<file path="src/rtl/out_pattern_gen.sv">
// Periodic / one-shot pulse generator: out high for H clocks, low for L clocks, then repeat or stop with done.
// Latency: out rises on the edge after start is sampled; no backpressure, stop aborts on the next edge.
module out_pattern_gen #(
    parameter int W = 4
) (
    input  logic         clock,
    input  logic         reset,
    input  logic         start,
    input  logic         stop,
    input  logic         mode,
    input  logic [W-1:0] high_n,
    input  logic [W-1:0] low_n,
    output logic         out,
    output logic         busy,
    output logic         done
);

    typedef enum logic [1:0] {
        IDLE = 2'd0,
        HIGH = 2'd1,
        LOW  = 2'd2
    } state_t;

    state_t         state, state_nxt;
    logic [W-1:0]   count, count_nxt;
    logic [W-1:0]   low_q, low_nxt;
    logic           mode_q, mode_nxt;
    logic           done_nxt;
    logic           launch;
    logic           launch_mode;
    logic           period_end;

    always_ff @(posedge clock) begin
        if (reset) begin
            state  <= IDLE;
            count  <= '0;
            low_q  <= '0;
            mode_q <= 1'b0;
            out    <= 1'b0;
            busy   <= 1'b0;
            done   <= 1'b0;
        end else begin
            state  <= state_nxt;
            count  <= count_nxt;
            low_q  <= low_nxt;
            mode_q <= mode_nxt;
            out    <= (state_nxt == HIGH);
            busy   <= (state_nxt != IDLE);
            done   <= done_nxt;
        end
    end

    always_comb begin
        state_nxt   = state;
        count_nxt   = count;
        low_nxt     = low_q;
        mode_nxt    = mode_q;
        done_nxt    = 1'b0;
        launch      = 1'b0;
        launch_mode = mode_q;
        period_end  = 1'b0;

        case (state)
            IDLE: begin
                if (start && !stop) begin
                    launch      = 1'b1;
                    launch_mode = mode;
                end
            end
            HIGH: begin
                if (stop) begin
                    state_nxt = IDLE;
                    count_nxt = '0;
                end else if (count == W'(1)) begin
                    if (low_q != '0) begin
                        state_nxt = LOW;
                        count_nxt = low_q;
                    end else begin
                        period_end = 1'b1;
                    end
                end else begin
                    count_nxt = count - W'(1);
                end
            end
            LOW: begin
                if (stop) begin
                    state_nxt = IDLE;
                    count_nxt = '0;
                end else if (count == W'(1)) begin
                    period_end = 1'b1;
                end else begin
                    count_nxt = count - W'(1);
                end
            end
            default: begin
                state_nxt = IDLE;
                count_nxt = '0;
            end
        endcase

        // A continuous period end restarts exactly as a fresh start, so the next clock opens the new period.
        if (period_end) begin
            if (!mode_q) begin
                state_nxt = IDLE;
                count_nxt = '0;
                done_nxt  = 1'b1;
            end else begin
                launch      = 1'b1;
                launch_mode = 1'b1;
            end
        end

        if (launch) begin
            mode_nxt = launch_mode;
            low_nxt  = low_n;
            if (high_n != '0) begin
                state_nxt = HIGH;
                count_nxt = high_n;
            end else if (low_n != '0) begin
                state_nxt = LOW;
                count_nxt = low_n;
            end else begin
                // Empty pattern: one-shot still reports completion, continuous just falls idle.
                state_nxt = IDLE;
                count_nxt = '0;
                done_nxt  = !launch_mode;
            end
        end
    end

endmodule

</file>
<file path="config.mk">
export PLATFORM = ihp-sg13g2
export DESIGN_NAME = out_pattern_gen
export DESIGN_NICKNAME = d
export VERILOG_FILES = /design/src/rtl/out_pattern_gen.sv
export SDC_FILE = /design/constraint.sdc
export NUM_CORES = 1
export LEC_CHECK = 0
export ABC_AREA = 1
export ABC_CLOCK_PERIOD_IN_PS = 1200
export BUFFER_PORTS_ARGS = -buffer_cell sg13g2_buf_2
export CELL_PAD_IN_SITES_DETAIL_PLACEMENT = 1
export CELL_PAD_IN_SITES_GLOBAL_PLACEMENT = 1
export CORE_AREA = 24 24 87 90
export DETAILED_ROUTE_END_ITERATION = 16
export DIE_AREA = 0 0 111 114
export HOLD_SLACK_MARGIN = 0.12
export MAX_ROUTING_LAYER = Metal4
export PLACE_DENSITY = 0.77
export SYNTH_ARGS = -nofsm -noshare
export SYNTH_HDL_FRONTEND = slang
export SYNTH_SLANG_ARGS = --single-unit
</file>
<file path="constraint.sdc">
create_clock -name clock -period 1.2 [get_ports clock]
set_input_delay 0.06 -clock clock [delete_from_list [all_inputs] [get_ports clock]]
set_output_delay 0.06 -clock clock [all_outputs]
set_load 0.01 [all_outputs]
</file>
==> impl_metrics.env, run 1 <==
export IMPL_fin_crit_ns=1.178
export IMPL_yosysWarnings=1
export IMPL_routed_wl_mm=3.697
export IMPL_ff2ff_setup_slack_ns=0.02
export IMPL_slew_violations=0
export IMPL_cp_data_arrival_time_ns=1.24
export IMPL_layout_drive_gt1_share_pct=20.34
export IMPL_fin_tns_setup_ns=0
export IMPL_via_per_inst=5.147
export IMPL_synth_compound_area_share_pct=19.12
export IMPL_grt_pass1_wl_mm=5.515
export IMPL_final_hold_violation_count=0
export IMPL_syn_area_um2=1490
export IMPL_startpoint_type="flop"
export IMPL_grt_pass1_vias=938
export IMPL_r2r_cells=9
export IMPL_cts_tree="built"
export IMPL_initial_core_util_pct=39.17
export IMPL_gp_congestion=0.6286
export IMPL_vias=911
export IMPL_nets=191
export IMPL_muxShareOfSynthArea_pct=0
export IMPL_p_int_uw=720.5
export IMPL_worst_path_buf_inv=2
export IMPL_antenna_found_initial=0
export IMPL_ys_ff_latch=13
export IMPL_cp_required_ns=1.27
export IMPL_syn_avg_cell_area_um2=12.84
export IMPL_ys_types=19
export IMPL_fp_dieW_um=111
export IMPL_timing_rr_end="low_q[2]"
export IMPL_synth_xor_xnor_area_share_pct=0
export IMPL_die_h_um=114
export IMPL_critical_path_top_delay_family="simple AND/OR/NAND/NOR gates"
export IMPL_antenna_left=0
export IMPL_drc=0
export IMPL_coreArea_um2=3803
export IMPL_endpoint_kind="flop"
export IMPL_hold_class="input port to flop"
export IMPL_cts_buffers=3
export IMPL_wl_metal4_um=19
export IMPL_setup_viol=0
export IMPL_std_cell_rows=16
export IMPL_p_clk_share_pct=16.2
export IMPL_switching_share_pct=19.46
export IMPL_nWellTaps=0
export IMPL_clockBufferDepth=2
export IMPL_critical_path_max_stage_delay_ns=0.23
export IMPL_hp_start="high_n[0]"
export IMPL_fmax_mhz=849.0
export IMPL_cp_max_fo=6
export IMPL_p_leak_uw=0.09822
export IMPL_synth_comb_area_leader="simple AND/OR/NAND/NOR gates"
export IMPL_syn_to_final_growth_pct=38.61
export IMPL_grt_setup_unrepaired="yes"
export IMPL_powerDensity_nw_per_um2=433.3
export IMPL_h_tree_depth=1
export IMPL_die_area_um2=12650
export IMPL_drv_fanout=0
export IMPL_clock_sinks=13
export IMPL_wl_metal3_mm=1.510
export IMPL_synthSimpleGateAreaFrac_pct=28.99
export IMPL_ios=16
export IMPL_seqPwrFrac_pct=68.4
export IMPL_hold_end="count[0]"
export IMPL_cp_cell_sequence="nor2_2 > nor3_2 > nand3_1 > nand2_2 > nand2_2 > buf_1 > buf_1 > o21ai_1 > a21oi_1"
export IMPL_ys_seq_area_share_pct=42.75
export IMPL_wl_per_cell_um=20.89
export IMPL_portBuffers=15
export IMPL_dr_first_iter_drc_count=68
export IMPL_clock_latency_ns=0.18
export IMPL_first_pass_iters=4
export IMPL_grt_max_degree=8
export IMPL_switchingPower_uw=174.1
export IMPL_netlist_instances=116
export IMPL_fin_crit_sh_pct=98.16
export IMPL_vdd_drop_max_v=0.005952
export IMPL_slew_headroom_pct=91.17
export IMPL_dpl_hpwl_mm=2.708
export IMPL_worst_hold_slack_ns=0.1233
export IMPL_clock_skew_ns=0.001928
export IMPL_track_usage_pct=5.526
export IMPL_p_comb_share_pct=15.4
export IMPL_critPathSlowestCell="dfrbpq_2"
export IMPL_worst_pin_slew_ns=0.2214
export IMPL_status="completed"
export IMPL_drt_metal2_wl_mm=2.166
export IMPL_r2r_start="state[1]"
export IMPL_crit_type="flop to flop"
export IMPL_n_antenna_cell=0
export IMPL_maxCapViolations=0
export IMPL_root_buffer="buf_2"
export IMPL_path_clk_slew_ns=0.08
export IMPL_overflow=0
export IMPL_holdPathStages=3
metrics by stage:
step | std cells | total power [uW] | worst slack (ns) | area (um^2) | util (%)
finish | 177 | 894.8 | 0.02211 | 2065 | 54.29
global route | 177 | 931.4 | -0.07511 | 2065 | 54.29
CTS | 163 | 878.2 | 0.005002 | 1925 | 50.62
detailed placement | 151 | 727.6 | -0.03625 | 1764 | 46.37
global placement | 151 | 725.0 | 0.007930 | 1764 | 46.37
floorplan | 128 | 684.9 | 0.08492 | 1577 | -
per-layer routing:
metal	up-vias	track usage [%]	part of all wire, %
Metal1	502	-	-
Metal2	399	10.30	59
Metal3	10	6.081	41
Metal4	0	0	0.51
Metal5	-	-	0
power groups by stage:
stage	clock [uW]	combinational, uW	sequential [uW]
final	145	138	612
after global placement	0	102	623
after global routing	164	155	612
after CTS	148	120	610
after floorplan	0	60.2	625
after detailed placement	0	104	624
area by class of cell:
type	instances	area (um^2)
clock inverter	1	5.443
multi-input combinational	81	727.6
clock buffer	3	27.22
tie	13	94.35
inverter	20	117.9
timing repair buffer	46	448.2
sequential	13	644.1
fill	291	1738
kinds of logic after synthesis:
| group | after synthesis |
|---|---|
| buffers and inverters | 21 |
| flip-flops | 13 |
| AO/OA/AOI/OAI | 31 |
| other | 1 |
| AND/OR/NAND/NOR | 50 |
synthesized netlist by cell type:
cell / n / area share, %
nand3_1: 7 / 4.3
nand2_2: 4 / 2.9
inv_1: 17 / 6.2
nand2_1: 16 / 7.8
nor2_1: 10 / 4.9
nor2b_1: 1 / 0.61
inv_2: 3 / 1.5
a21oi_1: 13 / 7.9
nor3_1: 3 / 1.8
a21o_1: 1 / 0.85
nor3_2: 1 / 1.1
nand4_1: 2 / 1.5
dfrbpq_1: 13 / 43
nor4_1: 3 / 2.2
nor2_2: 1 / 0.73
o21ai_1: 17 / 10
nand2b_1: 2 / 1.2
tiehi: 1 / 0.49
buf_4: 1 / 0.97
worst max path at each step:
| stage | startpoint | endpoint | slack (ns) | cells after the start |
|---|---|---|---|---|
| after floorplan | state[0] | count[3] | 0.08 | 8 |
| after global placement | state[0] | count[3] | 0.008 | 8 |
| after detailed placement | state[0] | count[3] | -0.04 | 8 |
| after CTS | state[0] | count[3] | 0.005 | 9 |
| after global routing | low_q[3] | busy | -0.08 | 11 |
| final | state[1] | low_q[2] | 0.02 | 9 |
registers in the layout, summed over array words and instances, names as in the netlist:
register  cells
mode_q        1
state         2
done          1
low_q         4
busy          1
count         4
cells in the final DEF, fill, tap and decap left out, types with 2 or more instances in the layout:
master,count
nor3_1,3
nand3_1,7
nand4_1,2
nand2_2,6
dfrbpq_2,4
dfrbpq_1,9
a21oi_1,13
nor2_2,2
o21ai_1,17
buf_1,22
nor2_1,9
nand2_1,14
inv_2,2
nand2b_1,2
nor4_1,3
inv_1,18
buf_2,18
tiehi,13
dlygate4sd3_1,7
worst register-to-register path, stage by stage, from the launching register on:
cell	delay [ns]
dfrbpq_2	0.23
nor2_2	0.06
nor3_2	0.10
nand3_1	0.14
nand2_2	0.07
nand2_2	0.13
buf_1	0.11
buf_1	0.07
o21ai_1	0.09
a21oi_1	0.05
timing repair:
item,in CTS,in global routing
hold buffers,7,0
setup buffers,1,14
gates resized for setup,0,11
pin swaps,1,4
setup endpoints to repair,5,10
gates cloned,0,0
endpoints found under the hold margin,10,0
(Power assumes the default switching activity.)
==> run 2, diff against run 1 <==
--- a/config.mk
+++ b/config.mk
@@ -7,7 +7,7 @@
 export LEC_CHECK = 0
 export ABC_AREA = 1
 export ABC_CLOCK_PERIOD_IN_PS = 1200
-export BUFFER_PORTS_ARGS = -buffer_cell sg13g2_buf_2
+export BUFFER_PORTS_ARGS = -buffer_cell sg13g2_buf_4
 export CELL_PAD_IN_SITES_DETAIL_PLACEMENT = 1
 export CELL_PAD_IN_SITES_GLOBAL_PLACEMENT = 1
 export CORE_AREA = 24 24 87 90
==> run 2 against run 1 <==
First-iteration DRC count rose by 12%. Non-clock buffer count decreased by 8. Count of clock-buffer cells in the layout unchanged. Sequential power is essentially flat. Cell area increased by 0.26%. Critical path type unchanged. Cell count down 4.5%. Combinational power hardly changed. Register-to-register slack better by 0.04 ns.
==> impl_metrics.env, run 2 (synthesis results as in run 1) <==
export IMPL_crit_type="flop to flop"
export IMPL_total_power_uw=899.2
export IMPL_slew_violations=0
export IMPL_clock_sinks=13
export IMPL_startpoint_type="flop"
export IMPL_powerDensity_nw_per_um2=434.3
export IMPL_overflow=0
export IMPL_nWellTaps=0
export IMPL_via_per_inst=5.414
export IMPL_fmax_mhz=878.7
export IMPL_wl_metal4_um=44
export IMPL_n_antenna_cell=0
export IMPL_die_h_um=114
export IMPL_die_area_um2=12650
export IMPL_cp_data_arrival_time_ns=1.19
export IMPL_syn_to_final_growth_pct=38.98
export IMPL_place_area_um2=1845
export IMPL_slew_headroom_pct=91.22
export IMPL_dr_first_iter_drc_count=76
export IMPL_final_area_um2=2070
export IMPL_dpl_hpwl_mm=2.912
export IMPL_clockBufferDepth=2
export IMPL_cp_cell_sequence="inv_1 > nand2_1 > nand2_1 > nand3_1 > nand2_2 > nand2_2 > buf_4 > nand2_2 > o21ai_1 > a21oi_1"
export IMPL_drv_fanout=0
export IMPL_final_hold_violation_count=0
export IMPL_h_tree_depth=1
export IMPL_setup_viol=0
export IMPL_fin_crit_ns=1.138
export IMPL_clock_skew_ns=0.01458
export IMPL_grt_setup_unrepaired="yes"
export IMPL_routed_wl_mm=3.705
export IMPL_grt_max_degree=8
export IMPL_portBuffers=15
export IMPL_track_usage_pct=5.905
export IMPL_p_leak_uw=0.09867
export IMPL_final_cell_mix="18 x inv_1, 17 x o21ai_1, 17 x buf_4"
export IMPL_first_pass_iters=4
export IMPL_status="completed"
export IMPL_holdPathStages=3
export IMPL_maxCapViolations=0
export IMPL_drc=0
export IMPL_cts_tree="built"
export IMPL_cp_depth=10
export IMPL_vdd_drop_max_v=0.004672
export IMPL_final_common_cell="inv_1"
export IMPL_antenna_left=0
export IMPL_ios=16
export IMPL_hold_class="input port to flop"
export IMPL_fin_ws_ns=0.06189
export IMPL_final_util_pct=54.44
export IMPL_fp_dieW_um=111
export IMPL_worst_path_buf_inv=2
export IMPL_layout_drive_gt1_share_pct=19.53
export IMPL_critical_path_max_stage_delay_ns=0.23
export IMPL_grt_pass1_wl_mm=5.882
export IMPL_std_cell_rows=16
export IMPL_initial_core_util_pct=39.17
export IMPL_vias=915
export IMPL_clock_latency_ns=0.18
export IMPL_critPathSlowestCell="dfrbpq_2"
export IMPL_wl_per_cell_um=21.92
export IMPL_cts_buffers=3
export IMPL_critPathMostFrequentCell="nand2_2"
export IMPL_r2r_cells=10
export IMPL_critical_path_top_delay_family="simple AND/OR/NAND/NOR gates"
export IMPL_drt_metal2_wl_mm=2.104
export IMPL_nets=183
export IMPL_top_regs="count: 4 flops, low_q: 4 flops, state: 2 flops"
export IMPL_fillers=296
export IMPL_antenna_found_initial=0
export IMPL_place_ws_ns=0.0007213
export IMPL_endpoint_kind="flop"
export IMPL_gp_congestion=0.6308
export IMPL_fin_crit_sh_pct=94.84
export IMPL_root_buffer="buf_2"
export IMPL_wl_metal3_mm=1.557
export IMPL_worst_pin_slew_ns=0.2201
export IMPL_cp_required_ns=1.25
export IMPL_cp_max_fo=6
export IMPL_path_clk_slew_ns=0.09
export IMPL_coreArea_um2=3803
export IMPL_grt_pass1_vias=954
==> run 2: cell count changes in the layout (fill, tap and decap cells not counted) <==
| cell | delta |
|---|---|
| buf_1 | -8 |
| buf_4 | +16 |
| dfrbpq_2 | -1 |
| nand2_1 | +2 |
| nand2_2 | -2 |
| dfrbpq_1 | +1 |
| buf_2 | -15 |
| buf_8 | -1 |
==> run 2: routing by layer <==
| metal | part of all wire, % | GRT usage, % | vias up |
|---|---|---|---|
| Metal5 | 0 | - | - |
| Metal4 | 1.2 | 0 | 0 |
| Metal3 | 42 | 6.252 | 10 |
| Metal2 | 57 | 11.34 | 416 |
| Metal1 | - | - | 489 |
==> run 2: report_power, final <==
| part | internal, uW | switching, uW |
|---|---|---|
| clock network | 53.0 | 94.7 |
| logic | 66.0 | 73.4 |
| registers | 605 | 7.38 |
| total | 724 | 176 |
==> run 2: final cells by class <==
type	count	area [um^2]	area share (%)
Clock buffer	3	27.22	1.315
Clock inverter	1	5.443	0.2629
Inverter	20	117.9	5.697
Timing Repair Buffer	38	462.7	22.35
Sequential cell	13	642.3	31.03
Multi-Input combinational cell	81	720.3	34.79
Tie cell	13	94.35	4.557
==> run 2: path summary, 6_finish.rpt <==
kind,start,end,slack (ns)
worst min register to register,low_q[2],low_q[2],0.33
worst min-delay path,mode,mode_q,0.13
worst max register to register,state[0],count[3],0.06
worst max-delay path,state[0],count[3],0.06
==> run 2: tightest hold or removal path, delay by kind of cell <==
kind | cells | cell delay, ns
compound gates | 1 | 0.13
buf+inv | 1 | 0.06
simple gates | 1 | 0.04
==> run 2: repair_timing <==
| action | CTS | global route |
|---|---|---|
| hold buffers | 7 | 0 |
| hold endpoints to repair | 10 | 0 |
| setup buffers | 3 | 4 |
| resized for setup | 1 | 6 |
| cloned | 0 | 0 |
| pin swaps | 3 | 4 |
| setup endpoints to repair | 3 | 11 |
==> run 2: stage by stage <==
stage	TNS [ns]	instances	hold slack, ns
detailed placement	0	151	0.2216
finish	0	169	0.1304
global route	-0.02582	169	0.1289
floorplan	0	128	0.1127
CTS	0	165	0.1298
global placement	0	151	0.2182
==> run 3, diff against run 2 <==
--- a/config.mk
+++ b/config.mk
@@ -10,9 +10,9 @@
 export BUFFER_PORTS_ARGS = -buffer_cell sg13g2_buf_4
 export CELL_PAD_IN_SITES_DETAIL_PLACEMENT = 1
 export CELL_PAD_IN_SITES_GLOBAL_PLACEMENT = 1
-export CORE_AREA = 24 24 87 90
+export CORE_AREA = 22 22 85 88
 export DETAILED_ROUTE_END_ITERATION = 16
-export DIE_AREA = 0 0 111 114
+export DIE_AREA = 0 0 107 110
 export HOLD_SLACK_MARGIN = 0.12
 export MAX_ROUTING_LAYER = Metal4
 export PLACE_DENSITY = 0.77
==> run 3 against run 2 <==
Combinational power rose by 3%. Cell area grew 0.53%. Highest routed layer unchanged. Flip-flop and latch count unchanged. Critical path type unchanged. First-iteration DRC count is 36% lower. Total power is essentially flat. Via count fell by 0.44%.
==> impl_metrics.env, run 3 (synthesis results as in run 1) <==
export IMPL_slew_violations=0
export IMPL_overflow=0
export IMPL_clock_skew_ns=0.004929
export IMPL_n_antenna_cell=0
export IMPL_drc=0
export IMPL_grt_max_degree=8
export IMPL_switching_share_pct=19.11
export IMPL_critPathSlowestCell="dfrbpq_2"
export IMPL_cts_buffers=3
export IMPL_nWellTaps=0
export IMPL_worst_pin_slew_ns=0.2359
export IMPL_slew_headroom_pct=90.59
export IMPL_wl_per_cell_um=21.37
export IMPL_coreArea_um2=4041
export IMPL_status="completed"
export IMPL_layout_drive_gt1_share_pct=21.89
export IMPL_first_pass_iters=4
export IMPL_via_per_inst=5.391
export IMPL_std_cell_rows=17
export IMPL_final_hold_violation_count=0
export IMPL_routed_wl_mm=3.612
export IMPL_setup_viol=0
export IMPL_powerDensity_nw_per_um2=431.6
export IMPL_portBuffers=15
export IMPL_final_util_pct=51.50
export IMPL_clock_latency_ns=0.17
export IMPL_cp_required_ns=1.26
export IMPL_ff2ff_setup_slack_ns=0.07
export IMPL_nets=183
export IMPL_clock_sinks=13
export IMPL_fillers=312
export IMPL_h_tree_depth=1
export IMPL_place_area_um2=1845
export IMPL_cp_cell_sequence="nor2_2 > nand3_1 > buf_4 > nand2_1 > nand2_2 > buf_1 > o21ai_1 > a21oi_1"
export IMPL_critical_path_top_delay_family="simple AND/OR/NAND/NOR gates"
export IMPL_startpoint_type="flop"
export IMPL_fin_crit_sh_pct=94.52
export IMPL_final_area_um2=2081
export IMPL_vdd_drop_max_v=0.006177
export IMPL_gp_congestion=0.6458
export IMPL_final_common_cell="inv_1"
export IMPL_cp_data_arrival_time_ns=1.19
export IMPL_fp_dieW_um=107
export IMPL_grt_pass1_wl_mm=5.536
export IMPL_fin_crit_ns=1.134
export IMPL_cp_max_fo=5
export IMPL_syn_to_final_growth_pct=39.71
export IMPL_critical_path_max_stage_delay_ns=0.22
export IMPL_worst_path_buf_inv=2
export IMPL_endpoint_kind="flop"
export IMPL_maxCapViolations=0
export IMPL_fmax_mhz=881.6
export IMPL_antenna_left=0
export IMPL_antenna_found_initial=0
export IMPL_clockBufferDepth=2
export IMPL_switchingPower_uw=171.7
export IMPL_p_clk_share_pct=15.8
export IMPL_top_regs="count: 4 flops, low_q: 4 flops, state: 2 flops"
export IMPL_initial_core_util_pct=36.87
export IMPL_dpl_hpwl_mm=2.808
export IMPL_die_area_um2=11770
export IMPL_p_leak_uw=0.1145
export IMPL_vias=911
export IMPL_drv_fanout=0
export IMPL_die_h_um=110
export IMPL_p_comb_share_pct=15.9
export IMPL_dr_first_iter_drc_count=49
export IMPL_hold_class="input port to flop"
export IMPL_ios=16
export IMPL_grt_pass1_vias=948
export IMPL_root_buffer="buf_2"
export IMPL_path_clk_slew_ns=0.08
export IMPL_track_usage_pct=5.886
export IMPL_cts_tree="built"
export IMPL_crit_type="flop to flop"
export IMPL_seqPwrFrac_pct=68.4
export IMPL_final_cell_mix="18 x inv_1, 17 x o21ai_1, 16 x buf_4"
export IMPL_p_int_uw=726.5
-- run 3: worst min-delay path: cells and delay by family --
family / cells / cell delay (ns)
buffers and inverters: 1 / 0.06
AO/OA/AOI/OAI: 2 / 0.14
-- run 3: power groups by stage --
stage | clock (uW) | sequential, uW | combinational, uW
after floorplan | 0 | 625 | 60.2
after global placement | 0 | 624 | 112
after detailed placement | 0 | 624 | 115
after CTS | 145 | 611 | 128
after global routing | 161 | 613 | 160
final | 142 | 614 | 143
-- run 3: path summary, 6_finish.rpt --
check                  from        to  cells past startpoint
setup / recovery   state[0]  low_q[1]                      8
hold / removal    high_n[0]  count[0]                      3
setup reg to reg   state[0]  low_q[1]                      8
hold reg to reg    low_q[3]  low_q[3]                      2
-- run 3: area by class of cell --
cell class                      count  area [um^2]  share of cell area, %
Multi-Input combinational cell     81        727.6                  34.96
Sequential cell                    13        645.9                  31.04
Timing Repair Buffer               38        462.7                  22.23
Inverter                           20        117.9                  5.667
Tie cell                           13        94.35                  4.534
Clock buffer                        3        27.22                  1.308
Clock inverter                      1        5.443                 0.2616
-- run 3: per-layer routing --
metal	wire [um]	track usage [%]
Metal2	2136	11.60
Metal3	1410	6.019
Metal4	65	0
Metal5	0	-
-- run 3: through the flow --
stage	setup slack, ns	total power, uW	hold WS, ns	std cells	setup TNS [ns]
global route	-0.03612	933.9	0.1231	169	-0.1074
detailed placement	-0.01269	739.0	0.2217	151	-0.01463
global placement	0.03131	735.2	0.2165	151	0
finish	0.06572	898.3	0.1189	169	0
floorplan	0.08492	684.9	0.1127	128	0
CTS	0.007047	884.0	0.1228	162	0
-- run 3: repair_timing --
item | in CTS | in global routing
hold buffers | 6 | 0
endpoints found under the hold margin | 10 | 0
setup endpoints to repair | 4 | 12
pin swaps | 1 | 4
setup buffers | 1 | 7
gates resized for setup | 1 | 10
